File: config.mk
export PLATFORM = ihp-sg13g2
export DESIGN_NAME = mem_port_arbiter
export DESIGN_NICKNAME = d
export VERILOG_FILES = /design/src/rtl/mem_port_arbiter.sv
export SDC_FILE = /design/constraint.sdc
export NUM_CORES = 1
export LEC_CHECK = 0
export BUFFER_PORTS_ARGS = -buffer_cell sg13g2_buf_2
export CAP_MARGIN = 20
export CORE_MARGIN = 25
export CORE_UTILIZATION = 29
export DETAILED_ROUTE_END_ITERATION = 10
export HOLD_SLACK_MARGIN = 0.1
export PLACE_DENSITY = 0.84
export SYNTH_ARGS = -nofsm -noshare
export SYNTH_HDL_FRONTEND = slang
export SYNTH_SLANG_ARGS = --single-unit
File: constraint.sdc
create_clock -name clk -period 1.3 [get_ports clk]
set_input_delay 0.13 -clock clk [delete_from_list [all_inputs] [get_ports clk]]
set_output_delay 0.13 -clock clk [all_outputs]
set_load 0.1 [all_outputs]
File: src/rtl/mem_port_arbiter.sv
// Shares one dual-port memory (1-cycle read latency) between NUM_REQ requesters.
// Read and write ports are arbitrated independently by round-robin; a same-address read yields to the write.
module mem_port_arbiter #(
    parameter int NUM_REQ         = 2,
    parameter int MEM_WIDTH_BYTES = 8,
    parameter int MEM_DEPTH       = 1024,
    localparam int AW = $clog2(MEM_DEPTH),
    localparam int DW = MEM_WIDTH_BYTES * 8,
    localparam int PW = $clog2(NUM_REQ)
) (
    input  logic                              clk,
    input  logic                              reset,
    input  logic [NUM_REQ-1:0][AW-1:0]        req_addr_in,
    input  logic [NUM_REQ-1:0]                req_read_in,
    input  logic [NUM_REQ-1:0]                req_write_in,
    input  logic [NUM_REQ-1:0][DW-1:0]        req_wdata_in,
    input  logic [NUM_REQ-1:0][MEM_WIDTH_BYTES-1:0] req_wmask_in,
    output logic [NUM_REQ-1:0]                req_ready_out,
    output logic [NUM_REQ-1:0]                resp_valid_out,
    output logic [DW-1:0]                     resp_data_out,
    output logic [AW-1:0]                     mem_write_addr_out,
    output logic                              mem_write_out,
    output logic [DW-1:0]                     mem_write_data_out,
    output logic [MEM_WIDTH_BYTES-1:0]        mem_write_mask_out,
    output logic [AW-1:0]                     mem_read_addr_out,
    output logic                              mem_read_out,
    input  logic [DW-1:0]                     mem_read_data_in,
    input  logic                              debugen_in
);

    // Handshake: a requester holds its request fields stable until req_ready_out[i]=1;
    // the transfer happens in that same cycle and read data follows one cycle later.

    // Returns {found, index}: first set bit of reqs scanning upward from ptr with wrap.
    function automatic logic [PW:0] rr_pick(input logic [NUM_REQ-1:0] reqs,
                                            input logic [PW-1:0] ptr);
        logic [PW:0] res;
        int idx;
        res = '0;
        for (int k = 0; k < NUM_REQ; k++) begin
            idx = int'(ptr) + k;
            if (idx >= NUM_REQ) idx = idx - NUM_REQ;
            if (!res[PW] && reqs[idx]) res = {1'b1, PW'(idx)};
        end
        return res;
    endfunction

    function automatic logic [PW-1:0] next_ptr(input logic [PW-1:0] w);
        return (w == PW'(NUM_REQ - 1)) ? '0 : w + 1'b1;
    endfunction

    logic [PW-1:0]      wr_ptr, rd_ptr;
    logic [PW:0]        wr_pick, rd_pick;
    logic [PW-1:0]      wr_win, rd_win;
    logic               wr_valid, rd_valid, hazard;
    logic [NUM_REQ-1:0] wr_gnt, rd_gnt, rd_elig;
    logic [NUM_REQ-1:0] resp_valid_q;

    assign wr_pick  = rr_pick(req_write_in, wr_ptr);
    assign wr_win   = wr_pick[PW-1:0];
    assign wr_valid = !reset && wr_pick[PW];

    always_comb begin
        wr_gnt = '0;
        if (wr_valid) wr_gnt[wr_win] = 1'b1;
    end

    // A requester that just won the write port cannot also take the read port.
    assign rd_elig  = req_read_in & ~wr_gnt;
    assign rd_pick  = rr_pick(rd_elig, rd_ptr);
    assign rd_win   = rd_pick[PW-1:0];
    assign hazard   = wr_valid && (req_addr_in[rd_win] == req_addr_in[wr_win]);
    assign rd_valid = !reset && rd_pick[PW] && !hazard;

    always_comb begin
        rd_gnt = '0;
        if (rd_valid) rd_gnt[rd_win] = 1'b1;
    end

    assign req_ready_out      = wr_gnt | rd_gnt;
    assign mem_write_out      = wr_valid;
    assign mem_write_addr_out = req_addr_in[wr_win];
    assign mem_write_data_out = req_wdata_in[wr_win];
    assign mem_write_mask_out = req_wmask_in[wr_win];
    assign mem_read_out       = rd_valid;
    assign mem_read_addr_out  = req_addr_in[rd_win];

    // Gating with reset drops the response of a read granted just before reset.
    assign resp_valid_out = resp_valid_q & {NUM_REQ{~reset}};
    assign resp_data_out  = mem_read_data_in;

    always_ff @(posedge clk) begin
        if (reset) begin
            wr_ptr       <= '0;
            rd_ptr       <= '0;
            resp_valid_q <= '0;
        end else begin
            if (wr_valid) wr_ptr <= next_ptr(wr_win);
            if (rd_valid) rd_ptr <= next_ptr(rd_win);
            resp_valid_q <= rd_gnt;
        end
    end

`ifndef SYNTHESIS
    always @(posedge clk) begin
        if (debugen_in && !reset) begin
            $write("[mem_port_arbiter] t=%0t wr_gnt=%b rd_gnt=%b hazard=%b resp=%b\n",
                   $time, wr_gnt, rd_gnt, hazard, resp_valid_out);
            for (int i = 0; i < NUM_REQ; i++)
                if (req_read_in[i] && req_write_in[i])
                    $write("[mem_port_arbiter] req %0d: illegal read+write, read left pending\n", i);
        end
    end
`endif

endmodule

==> Word-level counts from Yosys, hierarchy flattened <==
Cells that the tools add are included.
{ "op_classes": {"n_addsub": 8, "n_lt_le_gt_ge": 12, "eq_ne": 1, "muxes": 36, "n_bitwise": 5, "reduce_logical": 12} }
{ "op_table": {"columns": ["cell", "n"], "rows": [
  ["less-than comparator 32 x 3 -> 1 bit, second input constant", 4],
  ["two-way mux 32 bit", 4],
  ["two-way mux 64 bit", 2],
  ["two-way mux 10 bit", 4],
  ["two-way mux 1 bit", 16],
  ["two-way mux 8 bit", 2],
  ["two-way mux 2 bit", 6],
  ["== test 10 bit", 1],
  ["logical AND 1 bit", 8],
  ["subtractor 1 x 2 -> 3 bit, second input constant", 2],
  ["subtractor 2 x 2 -> 3 bit, second input constant", 2],
  ["adder 1 x 1 -> 2 bit, second input constant", 2],
  ["bitwise AND 2 bit", 2],
  ["greater-or-equal comparator 1 x 2 -> 1 bit, second input constant", 2],
  ["greater-or-equal comparator 2 bit, second input constant", 2],
  ["zero test 1 bit", 4],
  ["less-than comparator 1 x 2 -> 1 bit, second input constant", 2],
  ["adder 1 bit, second input constant", 2],
  ["demux 1 bit (select 1 bit)", 2],
  ["greater-or-equal comparator 1 bit, second input constant", 2],
  ["NOT 2 bit", 1],
  ["OR 2 bit", 1],
  ["NOT 1 bit", 1]
]} }
{ "word_totals": {"register_bits": 4, "inputBits": 235, "wordCells": 77} }

==> Depth between registers and ports, before layout <==
Gate-level depths: netlist of the first run.
{ "depth": {"word_depth": 31, "mapped_depth": 7} }

==> Least setup slack after synthesis of the first run <==
No wires, ideal clock.
{ "synth_path": {"path_type": "input port to output port", "from": "input reset", "to": "output req_ready_out[0]", "t_arrival_ns": 1.823, "required_ns": 1.170, "path_slack_ns": -0.653, "path_stages": 6, "path_buffers": 1, "path_cell_list": "buf_8 -> nor2_1 -> nand3_1 -> a22oi_1 -> a21o_1 -> o21ai_1"} }
{ "synth_between": {"elab_chain_len": 20} }
{ "synth_rtl": {"columns": ["element", "line", "text"], "rows": [
  ["from (decl)", "12", "input logic reset,"],
  ["zero test 1 bit *", "61", "assign wr_valid = !reset && wr_pick[PW];"],
  ["logical AND 1 bit *", "61", null],
  ["net mem_write_out", "22", "output logic mem_write_out,"],
  ["two-way mux 2 bit", "65", "if (wr_valid) wr_gnt[wr_win] = 1'b1;"],
  ["NOT 2 bit", "69", "assign rd_elig = req_read_in & ~wr_gnt;"],
  ["bitwise AND 2 bit", "69", null],
  ["two-way mux 1 bit (implied by the code) (3 in a row)", "43", "if (!res[PW] && reqs[idx]) res = {1'b1, PW'(idx)};"],
  ["two-way mux 2 bit", "43", null],
  ["(+2 left out)", null, null],
  ["two-way mux 2 bit", "43", null],
  ["two-way mux 10 bit (implied by the code) (2 in a row)", "72", "assign hazard = wr_valid && (req_addr_in[rd_win] == req_addr_in[wr_win]);"],
  ["== test 10 bit", "72", null],
  ["logical AND 1 bit", "72", null],
  ["zero test 1 bit", "73", "assign rd_valid = !reset && rd_pick[PW] && !hazard;"],
  ["logical AND 1 bit", "73", null],
  ["two-way mux 2 bit", "77", "if (rd_valid) rd_gnt[rd_win] = 1'b1;"],
  ["OR 2 bit *", "80", "assign req_ready_out = wr_gnt | rd_gnt;"],
  ["to (decl)", "18", "output logic [NUM_REQ-1:0] req_ready_out,"]
]} }
Mark *: on every way through the listed nets, which the timed path passes. The rest lies on a longest branch. The select of a mux whose other input is x is not followed.

==> Worst setup path after layout of the first run <==
{ "layout_path": {"from": "register wr_ptr", "to": "output req_ready_out[1]"} }
{ "layout_between": {"elab_chain_len": 31} }
{ "layout_rtl": {"columns": ["element", "line", "text"], "rows": [
  ["from (decl)", "52", "logic [PW-1:0] wr_ptr, rd_ptr;"],
  ["from (signal assigned)", "98", "if (wr_valid) wr_ptr <= next_ptr(wr_win);"],
  ["subtractor 1 x 2 -> 3 bit or greater-or-equal comparator 1 x 2 -> 1 bit (tied branches)", "42", "if (idx >= NUM_REQ) idx = idx - NUM_REQ;"],
  ["two-way mux 32 bit", "42", null],
  ["two-way mux 1 bit (implied by the code) (3 in a row)", "43", null],
  ["two-way mux 2 bit", "43", null],
  ["zero test 1 bit", "43", null],
  ["logical AND 1 bit", "43", null],
  ["two-way mux 2 bit *", "43", null],
  ["less-than comparator 1 x 2 -> 1 bit (implied by the code) or greater-or-equal comparator 1 bit (tied branches)", "65", null],
  ["(+12 left out)", null, null],
  ["two-way mux 2 bit", "43", null],
  ["two-way mux 10 bit (implied by the code) (2 in a row)", "72", null],
  ["== test 10 bit", "72", null],
  ["logical AND 1 bit", "72", null],
  ["zero test 1 bit", "73", null],
  ["logical AND 1 bit", "73", null],
  ["two-way mux 2 bit", "77", null],
  ["OR 2 bit *", "80", null]
]} }
Every way passes the cells marked *; elsewhere a longest branch is shown, timed or not. The select of a mux whose other input is x is not followed.

==> results.py, run 1 <==
metrics = {
    "run_status": {
        "status": "finished with violations",
        "violations": "negative setup slack",
    },
    "clock_tree": {
        "ctsLongestPathBuffers": 2,
        "clk_latency_ns": 0.15,
        "cts.sinks": 4,
        "hold_buffers": 0,
        "cts_max_level": 1,
        "cts-root-buf": "buf_4",
        "cts_buffers": 3,
        "clk_pin_slew_worst_paths_ns": 0.03,
        "cts_tree": "done",
    },
    "final_layout": {
        "area_growth_syn_to_layout_pct": 179.9,
        "num_antenna_cells": 0,
        "final_cells": 479,
        "final_area_sq_um": 8842,
        "fin_nets": 716,
        "fin_util": 0.8356,
        "drive_above_1_share": 0.7244,
    },
    "setup_path": {
        "start_kind": "register",
        "worstPathMaxFanout": 3,
        "slowest_delay_ns": 0.26,
        "critPathArrivalTime_ns": 1.39,
        "slowest_stage": "a221oi_1",
        "path_cells": "nand2b_2, a221oi_1, nand2b_1, a22oi_1, a21o_1, o21ai_1, buf_2, buf_16",
        "critPathBufInv": 2,
        "crit_family": "compound AO/OA/AOI/OAI gates",
        "path_class": "register to primary output",
        "worstPathRequired_ns": 1.17,
        "critPathCaptureType": "primary output",
    },
    "detailed_routing": {
        "drt.antenna.violating_nets": 0,
        "wl_per_cell_um": 50.74,
        "drt_first_pass_iters": 4,
        "via_per_inst": 6.069,
        "dr.first_iter.drc_count": 231,
        "wl_um": 24310,
        "num_vias": 2907,
        "route.detailed.drc": 0,
    },
    "placed_design": {
        "dpl.hpwl_um": 21400,
        "dp.cells": 472,
        "port_buffers": 267,
        "gp_congestion": 0.6808,
        "pre_cts_ws_ns": -0.03784,
        "dpl-instance-area_sq_um": 8575,
    },
    "sta": {
        "drv_slew": 0,
        "rsz0062_at_grt": "yes",
        "max_freq_mhz": 657.7,
        "fin_crit_sh": 1.170,
        "fanout_violations": 0,
        "skew_ns": 0.002028,
        "fin_crit_ns": 1.520,
        "worst_pin_slew_ns": 0.2496,
        "relSlewSlack": 0.9004,
        "setup_tns_ns": -6.667,
        "whs_ns": 0.2564,
        "setup_viol": 82,
        "hold_viol": 0,
        "fin_ws_ns": -0.2205,
    },
    "global_routing": {
        "antenna_found_initial": 0,
        "grt_pass1_wl_um": 31620,
        "grt_pass1_vias": 3068,
        "grt_max_degree": 9,
        "track_usage": 0.1304,
        "grt-ovfl-total": 0,
    },
    "synth": {
        "avgSynthCellArea_sq_um": 13.00,
        "ys_ff_latch": 4,
        "yosys_warnings": 1,
        "yosysSeqAreaShare": 0.06204,
        "syn_inst": 243,
        "synth_ff_type": "dfrbpq_1",
        "yosysUniqueCellTypes": 26,
        "synth_area_sq_um": 3159,
    },
    "floorplan": {
        "initial_utilization": 0.2985,
        "die-area_sq_um": 23830,
        "row_count": 27,
        "num_io_pins": 397,
        "core_sq_um": 10580,
        "well_tap_count": 0,
        "die_x_um": 154.4,
        "die_height_um": 154.4,
    },
    "pwr": {
        "p_leak_nw": 276.2,
        "finalPower_mw": 2.951,
        "vdd_drop_max_mv": 3.371,
        "power_density_nw_per_um2": 333.7,
    },
    "job": {
        "max_cap_viol_count": 0,
    },
    "min_path": {
        "hp-class": "primary input to register",
    },
}
## metal layers
| metal | wire length (um) | track usage | part of all wire |
|---|---|---|---|
| Metal2 | 12340 | 0.3206 | 0.51 |
| Metal3 | 10800 | 0.2049 | 0.44 |
| Metal4 | 1117 | 0.009188 | 0.046 |
| Metal5 | 40 | 0.0008955 | 0.0016 |
## state kept, by name, summed over array words and instances (netlist names)
| signal | cells |
|---|---|
| wr_ptr | 1 |
| rd_ptr | 1 |
| resp_valid_q | 2 |
## logic make-up after synthesis
group	after synthesis	share of synthesized area
buffers and inverters	80	0.1924
and+or+nand+nor	38	0.1091
other	1	0.002298
AOI/OAI and AO/OA	20	0.06888
DFF	4	0.06204
xor gates and xnor gates	8	0.03676
muxes	92	0.5285
## synth_stat cells (all sizes together), types with 3 or more instances
library cell / instances / area share
nor4: 3 / 0.010
a21oi: 3 / 0.0086
dfrbpq: 4 / 0.062
o21ai: 6 / 0.017
mux2: 92 / 0.53
buf: 76 / 0.19
nor2b: 14 / 0.040
a22oi: 4 / 0.014
a21o: 5 / 0.020
inv: 4 / 0.0069
xor2: 4 / 0.018
nand2: 5 / 0.011
nand2b: 3 / 0.0086
nor2: 4 / 0.0092
xnor2: 4 / 0.018
## worst register-to-register path, stage delays in order, from the launching register on
cell	delay (ns)
dfrbpq_1	0.17
nand2b_2	0.12
a221oi_1	0.26
nand2b_1	0.13
a22oi_1	0.09
buf_2	0.10
a221oi_1	0.21
a21o_1	0.11
## power breakdown
group          total [mW]  switching [mW]  internal (mW)
clock network       0.113          0.0298         0.0836
registers           0.181         0.00218          0.179
logic                2.66            1.37           1.28
total                2.95            1.41           1.55
## path summary, 6_finish.rpt
| check | startpoint | to | slack, ns | cells past startpoint |
|---|---|---|---|---|
| max | wr_ptr | req_ready_out[1] | -0.22 | 8 |
| min reg2reg | rd_ptr | rd_ptr | 0.39 | 2 |
| max reg2reg | wr_ptr | rd_ptr | -0.02 | 7 |
| min | reset | wr_ptr | 0.26 | 3 |
## placed cells by master (no fill, tap or decap), types with 4 or more instances in the layout
master      n
a21o_1      5
a22oi_1     4
buf_1      15
buf_16     89
buf_2     186
buf_4      16
dfrbpq_1    4
inv_1       4
mux2_1     44
mux2_2     48
nand2_1     4
nor2b_1    14
o21ai_1     6
tiehi       4
xnor2_1     4
xor2_1      4
## area by class of cell
class	count	area (sq um)
Clock buffer	3	43.55
Tie cell	4	29.03
Timing Repair Buffer	306	6093
Sequential cell	4	196.0
Fill cell	315	1740
Inverter	4	21.77
Multi-Input combinational cell	158	2459
## repair_timing
item / 4_1_cts / 5_1_grt
setup endpoints to repair: 85 / 95
pin swaps: 2 / 7
setup buffers: 4 / 2
resized for setup: 65 / 10
Power figures use the tool's default switching activity.
==> run 2, diff against run 1 <==
--- a/config.mk
+++ b/config.mk
@@ -7,6 +7,7 @@
 export LEC_CHECK = 0
 export BUFFER_PORTS_ARGS = -buffer_cell sg13g2_buf_2
 export CAP_MARGIN = 20
+export CORE_ASPECT_RATIO = 1.1
 export CORE_MARGIN = 25
 export CORE_UTILIZATION = 29
 export DETAILED_ROUTE_END_ITERATION = 10
==> results.py, run 2 (synthesis gave the netlist of run 1 again) <==
metrics = {
    "run_status": {
        "status": "finished with violations",
        "violations": "negative setup slack",
    },
    "sta": {
        "fin_crit_ns": 1.599,
        "drv_slew": 0,
        "relSlewSlack": 0.9001,
        "worst_pin_slew_ns": 0.2505,
        "hold_viol": 0,
        "setup_viol": 92,
        "skew_ns": 0.002923,
        "fanout_violations": 0,
        "max_freq_mhz": 625.4,
        "fin_ws_ns": -0.2991,
        "fin_crit_sh": 1.230,
        "rsz0062_at_grt": "yes",
    },
    "pwr": {
        "finalPower_mw": 3.159,
        "vdd_drop_max_mv": 3.125,
        "power_density_nw_per_um2": 326.7,
        "p_leak_nw": 259.3,
    },
    "final_layout": {
        "fin_util": 0.9239,
        "regMostFlops": "resp_valid_q",
        "num_antenna_cells": 0,
        "layout_common_cells": "buf_2, buf_16, mux2_2",
        "area_growth_syn_to_layout_pct": 206.1,
        "fin_nets": 720,
        "final_area_sq_um": 9669,
        "final_common_cell": "buf_2",
        "largest_reg_flops": 2,
        "drive_above_1_share": 0.7992,
        "reg.largest.list": "resp_valid_q (2), rd_ptr (1), wr_ptr (1)",
    },
    "clock_tree": {
        "cts_tree": "done",
        "cts-root-buf": "buf_4",
        "ctsLongestPathBuffers": 2,
        "cts_max_level": 1,
        "clk_pin_slew_worst_paths_ns": 0.03,
        "cts.sinks": 4,
        "cts_buffers": 3,
        "hold_buffers": 0,
        "clk_latency_ns": 0.16,
    },
    "detailed_routing": {
        "wl_um": 25120,
        "via_per_inst": 6.176,
        "wl_per_cell_um": 52.01,
        "drt.antenna.violating_nets": 0,
        "num_vias": 2983,
        "dr.first_iter.drc_count": 324,
        "route.detailed.drc": 0,
        "drt_first_pass_iters": 4,
    },
    "global_routing": {
        "antenna_found_initial": 0,
        "grt_pass1_wl_um": 29920,
        "grt_max_degree": 9,
        "grt-ovfl-total": 0,
        "grt_pass1_vias": 2916,
        "track_usage": 0.1242,
    },
    "setup_path": {
        "worstPathMaxFanout": 4,
        "critPathCaptureType": "primary output",
        "path_class": "register to primary output",
        "start_kind": "register",
        "r2r_setup_slack_ns": -0.13,
        "critPathArrivalTime_ns": 1.47,
        "worstPathRequired_ns": 1.17,
    },
    "floorplan": {
        "row_count": 28,
        "die_height_um": 159.5,
        "initial_utilization": 0.3018,
        "well_tap_count": 0,
        "num_io_pins": 397,
        "die_x_um": 149.5,
        "core_sq_um": 10470,
        "die-area_sq_um": 23840,
    },
    "placed_design": {
        "dpl-instance-area_sq_um": 8529,
        "dpl.hpwl_um": 20320,
        "pre_cts_ws_ns": -0.1068,
        "port_buffers": 267,
        "gp_congestion": 0.6962,
    },
    "min_path": {
        "hp-class": "primary input to register",
    },
    "job": {
        "max_cap_viol_count": 0,
    },
}
run 2: changes by cell type in the layout (fill, tap and decap cells not counted):
cell,previous run,this run
mux2_1,44,13
mux2_2,48,79
buf_16,89,107
buf_4,16,3
buf_8,3,13
buf_2,186,178
buf_1,15,12
and2_1,1,0
and2_2,0,1
run 2: power breakdown:
| part | switching [mW] | internal, mW |
|---|---|---|
| sequential | 0.00241 | 0.179 |
| clock | 0.0370 | 0.0838 |
| combinational | 1.41 | 1.45 |
| total | 1.45 | 1.71 |
run 2: metrics by stage:
stage                     instances  setup TNS [ns]  hold WS (ns)
after floorplan                 246         -0.9581        0.2535
after global placement          464        -0.03067        0.2604
after detailed placement        464         -0.4641        0.2604
after CTS                       470          -6.862        0.2035
after global routing            483          -10.64        0.2230
final                           483          -5.749        0.2221
run 2: area by class of cell:
class,count,area (sq um)
tie,4,29.03
inverter,4,21.77
timing repair buffer,310,6862
fill,183,796.5
sequential,4,196.0
clock buffer,3,43.55
multi-input combinational,158,2517
run 2: worst paths after layout:
check,endpoint,from,cells after the start
max,req_ready_out[1],wr_ptr,9
min,wr_ptr,req_write_in[0],3
max reg2reg,resp_valid_q[0],wr_ptr,11
min reg2reg,rd_ptr,rd_ptr,2
run 2: timing repair:
action,4_1_cts,5_1_grt
endpoints found under the setup margin,91,96
pin swaps,1,6
setup buffers,3,13
resized for setup,28,127
cloned,0,0
run 2: metal layers:
layer	wire, um	vias to the layer above	GRT usage	part of all wire
Metal1	-	1267	-	-
Metal2	12170	1571	0.2856	0.48
Metal3	12040	141	0.2112	0.48
Metal4	861	4	0.005656	0.034
Metal5	48	-	0.001217	0.0019
run 2: worst max-delay path: stages (launching register included):
cell      delay [ns]
dfrbpq_1        0.17
nand2b_2        0.14
buf_2           0.11
nand2_2         0.05
buf_2           0.10
a21o_1          0.08
a22oi_1         0.09
a21o_1          0.18
o21ai_1         0.23
buf_16          0.16
==> run 3, diff against run 2 <==
--- a/config.mk
+++ b/config.mk
@@ -5,14 +5,16 @@
 export SDC_FILE = /design/constraint.sdc
 export NUM_CORES = 1
 export LEC_CHECK = 0
-export BUFFER_PORTS_ARGS = -buffer_cell sg13g2_buf_2
+export BUFFER_PORTS_ARGS = -buffer_cell sg13g2_buf_4
 export CAP_MARGIN = 20
 export CORE_ASPECT_RATIO = 1.1
 export CORE_MARGIN = 25
 export CORE_UTILIZATION = 29
+export CTS_CLUSTER_SIZE = 6
 export DETAILED_ROUTE_END_ITERATION = 10
 export HOLD_SLACK_MARGIN = 0.1
 export PLACE_DENSITY = 0.84
 export SYNTH_ARGS = -nofsm -noshare
 export SYNTH_HDL_FRONTEND = slang
 export SYNTH_SLANG_ARGS = --single-unit
+export TNS_END_PERCENT = 1
==> results.py, run 3 (synthesis gave the netlist of run 1 again) <==
metrics = {
    "final_layout": {
        "drive_above_1_share": 0.6084,
        "num_antenna_cells": 0,
        "area_growth_syn_to_layout_pct": 119.8,
        "layout_common_cells": "buf_4, mux2_1, buf_1",
        "final_cells": 475,
        "reg.largest.list": "resp_valid_q (2), rd_ptr (1), wr_ptr (1)",
        "final_area_sq_um": 6942,
        "largest_reg_flops": 2,
        "regArea_sq_um": 196.0,
        "final_common_cell": "buf_4",
        "multi_input_area_sq_um": 2361,
        "nFillCells": 513,
        "regMostFlops": "resp_valid_q",
        "fin_nets": 712,
        "fin_util": 0.6633,
    },
    "detailed_routing": {
        "routed-wl-metal4_um": 213,
        "route.detailed.drc": 0,
        "metal3_length_um": 10310,
        "dr.first_iter.drc_count": 158,
        "wl_per_cell_um": 39.60,
        "num_vias": 2454,
        "drt_first_pass_iters": 4,
        "metal2_length_um": 8282,
        "drt.antenna.violating_nets": 0,
        "via_per_inst": 5.166,
        "wl_um": 18810,
    },
    "global_routing": {
        "track_usage": 0.1035,
        "grt_pass1_vias": 2777,
        "grt_max_degree": 9,
        "grt_pass1_wl_um": 25430,
        "grt-ovfl-total": 0,
        "antenna_found_initial": 0,
    },
    "clock_tree": {
        "cts_buffers": 3,
        "cts.sinks": 4,
        "clk_latency_ns": 0.15,
        "clk_pin_slew_worst_paths_ns": 0.03,
        "hold_buffers": 0,
        "cts_tree": "done",
        "cts_max_level": 1,
        "cts-root-buf": "buf_4",
        "ctsLongestPathBuffers": 2,
    },
    "floorplan": {
        "core_sq_um": 10470,
        "die_x_um": 149.5,
        "row_count": 28,
        "die_height_um": 159.5,
        "die-area_sq_um": 23840,
        "num_io_pins": 397,
        "initial_utilization": 0.3018,
        "well_tap_count": 0,
    },
    "setup_path": {
        "critPathArrivalTime_ns": 1.29,
        "critPathCaptureType": "primary output",
        "start_kind": "register",
        "worstPathMaxFanout": 3,
        "worstPathRequired_ns": 1.17,
        "path_class": "register to primary output",
    },
    "sta": {
        "hold_viol": 0,
        "worst_pin_slew_ns": 0.2150,
        "setup_tns_ns": -2.189,
        "fin_crit_ns": 1.417,
        "fin_ws_ns": -0.1173,
        "drv_slew": 0,
        "relSlewSlack": 0.9143,
        "setup_viol": 38,
        "fin_crit_sh": 1.090,
        "fanout_violations": 0,
        "whs_ns": 0.2601,
        "max_freq_mhz": 705.6,
        "rsz0062_at_grt": "yes",
        "skew_ns": 0.001022,
    },
    "pwr": {
        "power_density_nw_per_um2": 323.3,
        "vdd_drop_max_mv": 3.684,
        "p_leak_nw": 307.0,
    },
    "placed_design": {
        "dp.cells": 471,
        "dpl.hpwl_um": 17570,
        "dpl-instance-area_sq_um": 6808,
        "gp_congestion": 0.6752,
        "port_buffers": 267,
    },
    "job": {
        "max_cap_viol_count": 0,
    },
    "min_path": {
        "hp-class": "primary input to primary output",
    },
    "run_status": {
        "status": "finished with violations",
        "violations": "negative setup slack",
    },
}
## run 3: cell count changes in the layout (fill, tap and decap cells not counted)
| cell | before | now |
|---|---|---|
| a21oi_2 | 2 | 0 |
| and2_1 | 0 | 1 |
| mux2_1 | 13 | 92 |
| buf_8 | 13 | 8 |
| a21oi_1 | 1 | 3 |
| buf_16 | 107 | 0 |
| mux2_2 | 79 | 0 |
| buf_4 | 3 | 273 |
| and2_2 | 1 | 0 |
| buf_1 | 12 | 19 |
| buf_2 | 178 | 5 |
## run 3: what timing repair did
action                                  in CTS  in global routing
setup buffers                                0                  1
gates resized for setup                     10                  6
pin swaps                                    0                  1
endpoints found under the setup margin      78                 87
## run 3: through the flow
step	power [mW]	worst slack (ns)
floorplan	1.776	-0.4017
global placement	2.092	0.04090
detailed placement	2.110	0.02840
CTS	2.246	-0.1114
global route	2.322	-0.1810
finish	2.244	-0.1173
## run 3: layout make-up
| type | instances | area share |
|---|---|---|
| repair buffers | 302 | 0.6181 |
| multi-input cells | 158 | 0.3400 |
| flip-flops and latches | 4 | 0.02823 |
| clock buffers | 3 | 0.006273 |
| tie cells | 4 | 0.004182 |
| inverters | 4 | 0.003136 |
## run 3: worst paths after layout
kind,to,cells past startpoint,startpoint,slack [ns]
worst max-delay path,req_ready_out[0],7,wr_ptr,-0.12
worst max register to register,rd_ptr,7,wr_ptr,0.10
worst min-delay path,resp_data_out[14],0,mem_read_data_in[14],0.26
worst min register to register,rd_ptr,2,rd_ptr,0.40
## run 3: where the power goes
group	internal [mW]	switching, mW
registers	0.179	0.00228
logic	0.753	1.19
clock network	0.0836	0.0318
## run 3: routing by layer
metal / up-vias / global-route usage / part of all wire
Metal1: 1255 / - / -
Metal2: 1155 / 0.2098 / 0.44
Metal3: 44 / 0.2018 / 0.55
Metal4: 0 / 0.001697 / 0.011
Metal5: - / 0 / 0
## run 3: critical path, stage by stage (launching register included)
cell and delay, ns:
dfrbpq_1 0.17, nand2b_2 0.11, a221oi_1 0.17, a22oi_1 0.09, a21o_1 0.14, a21o_1 0.15, o21ai_1 0.15, buf_8 0.15
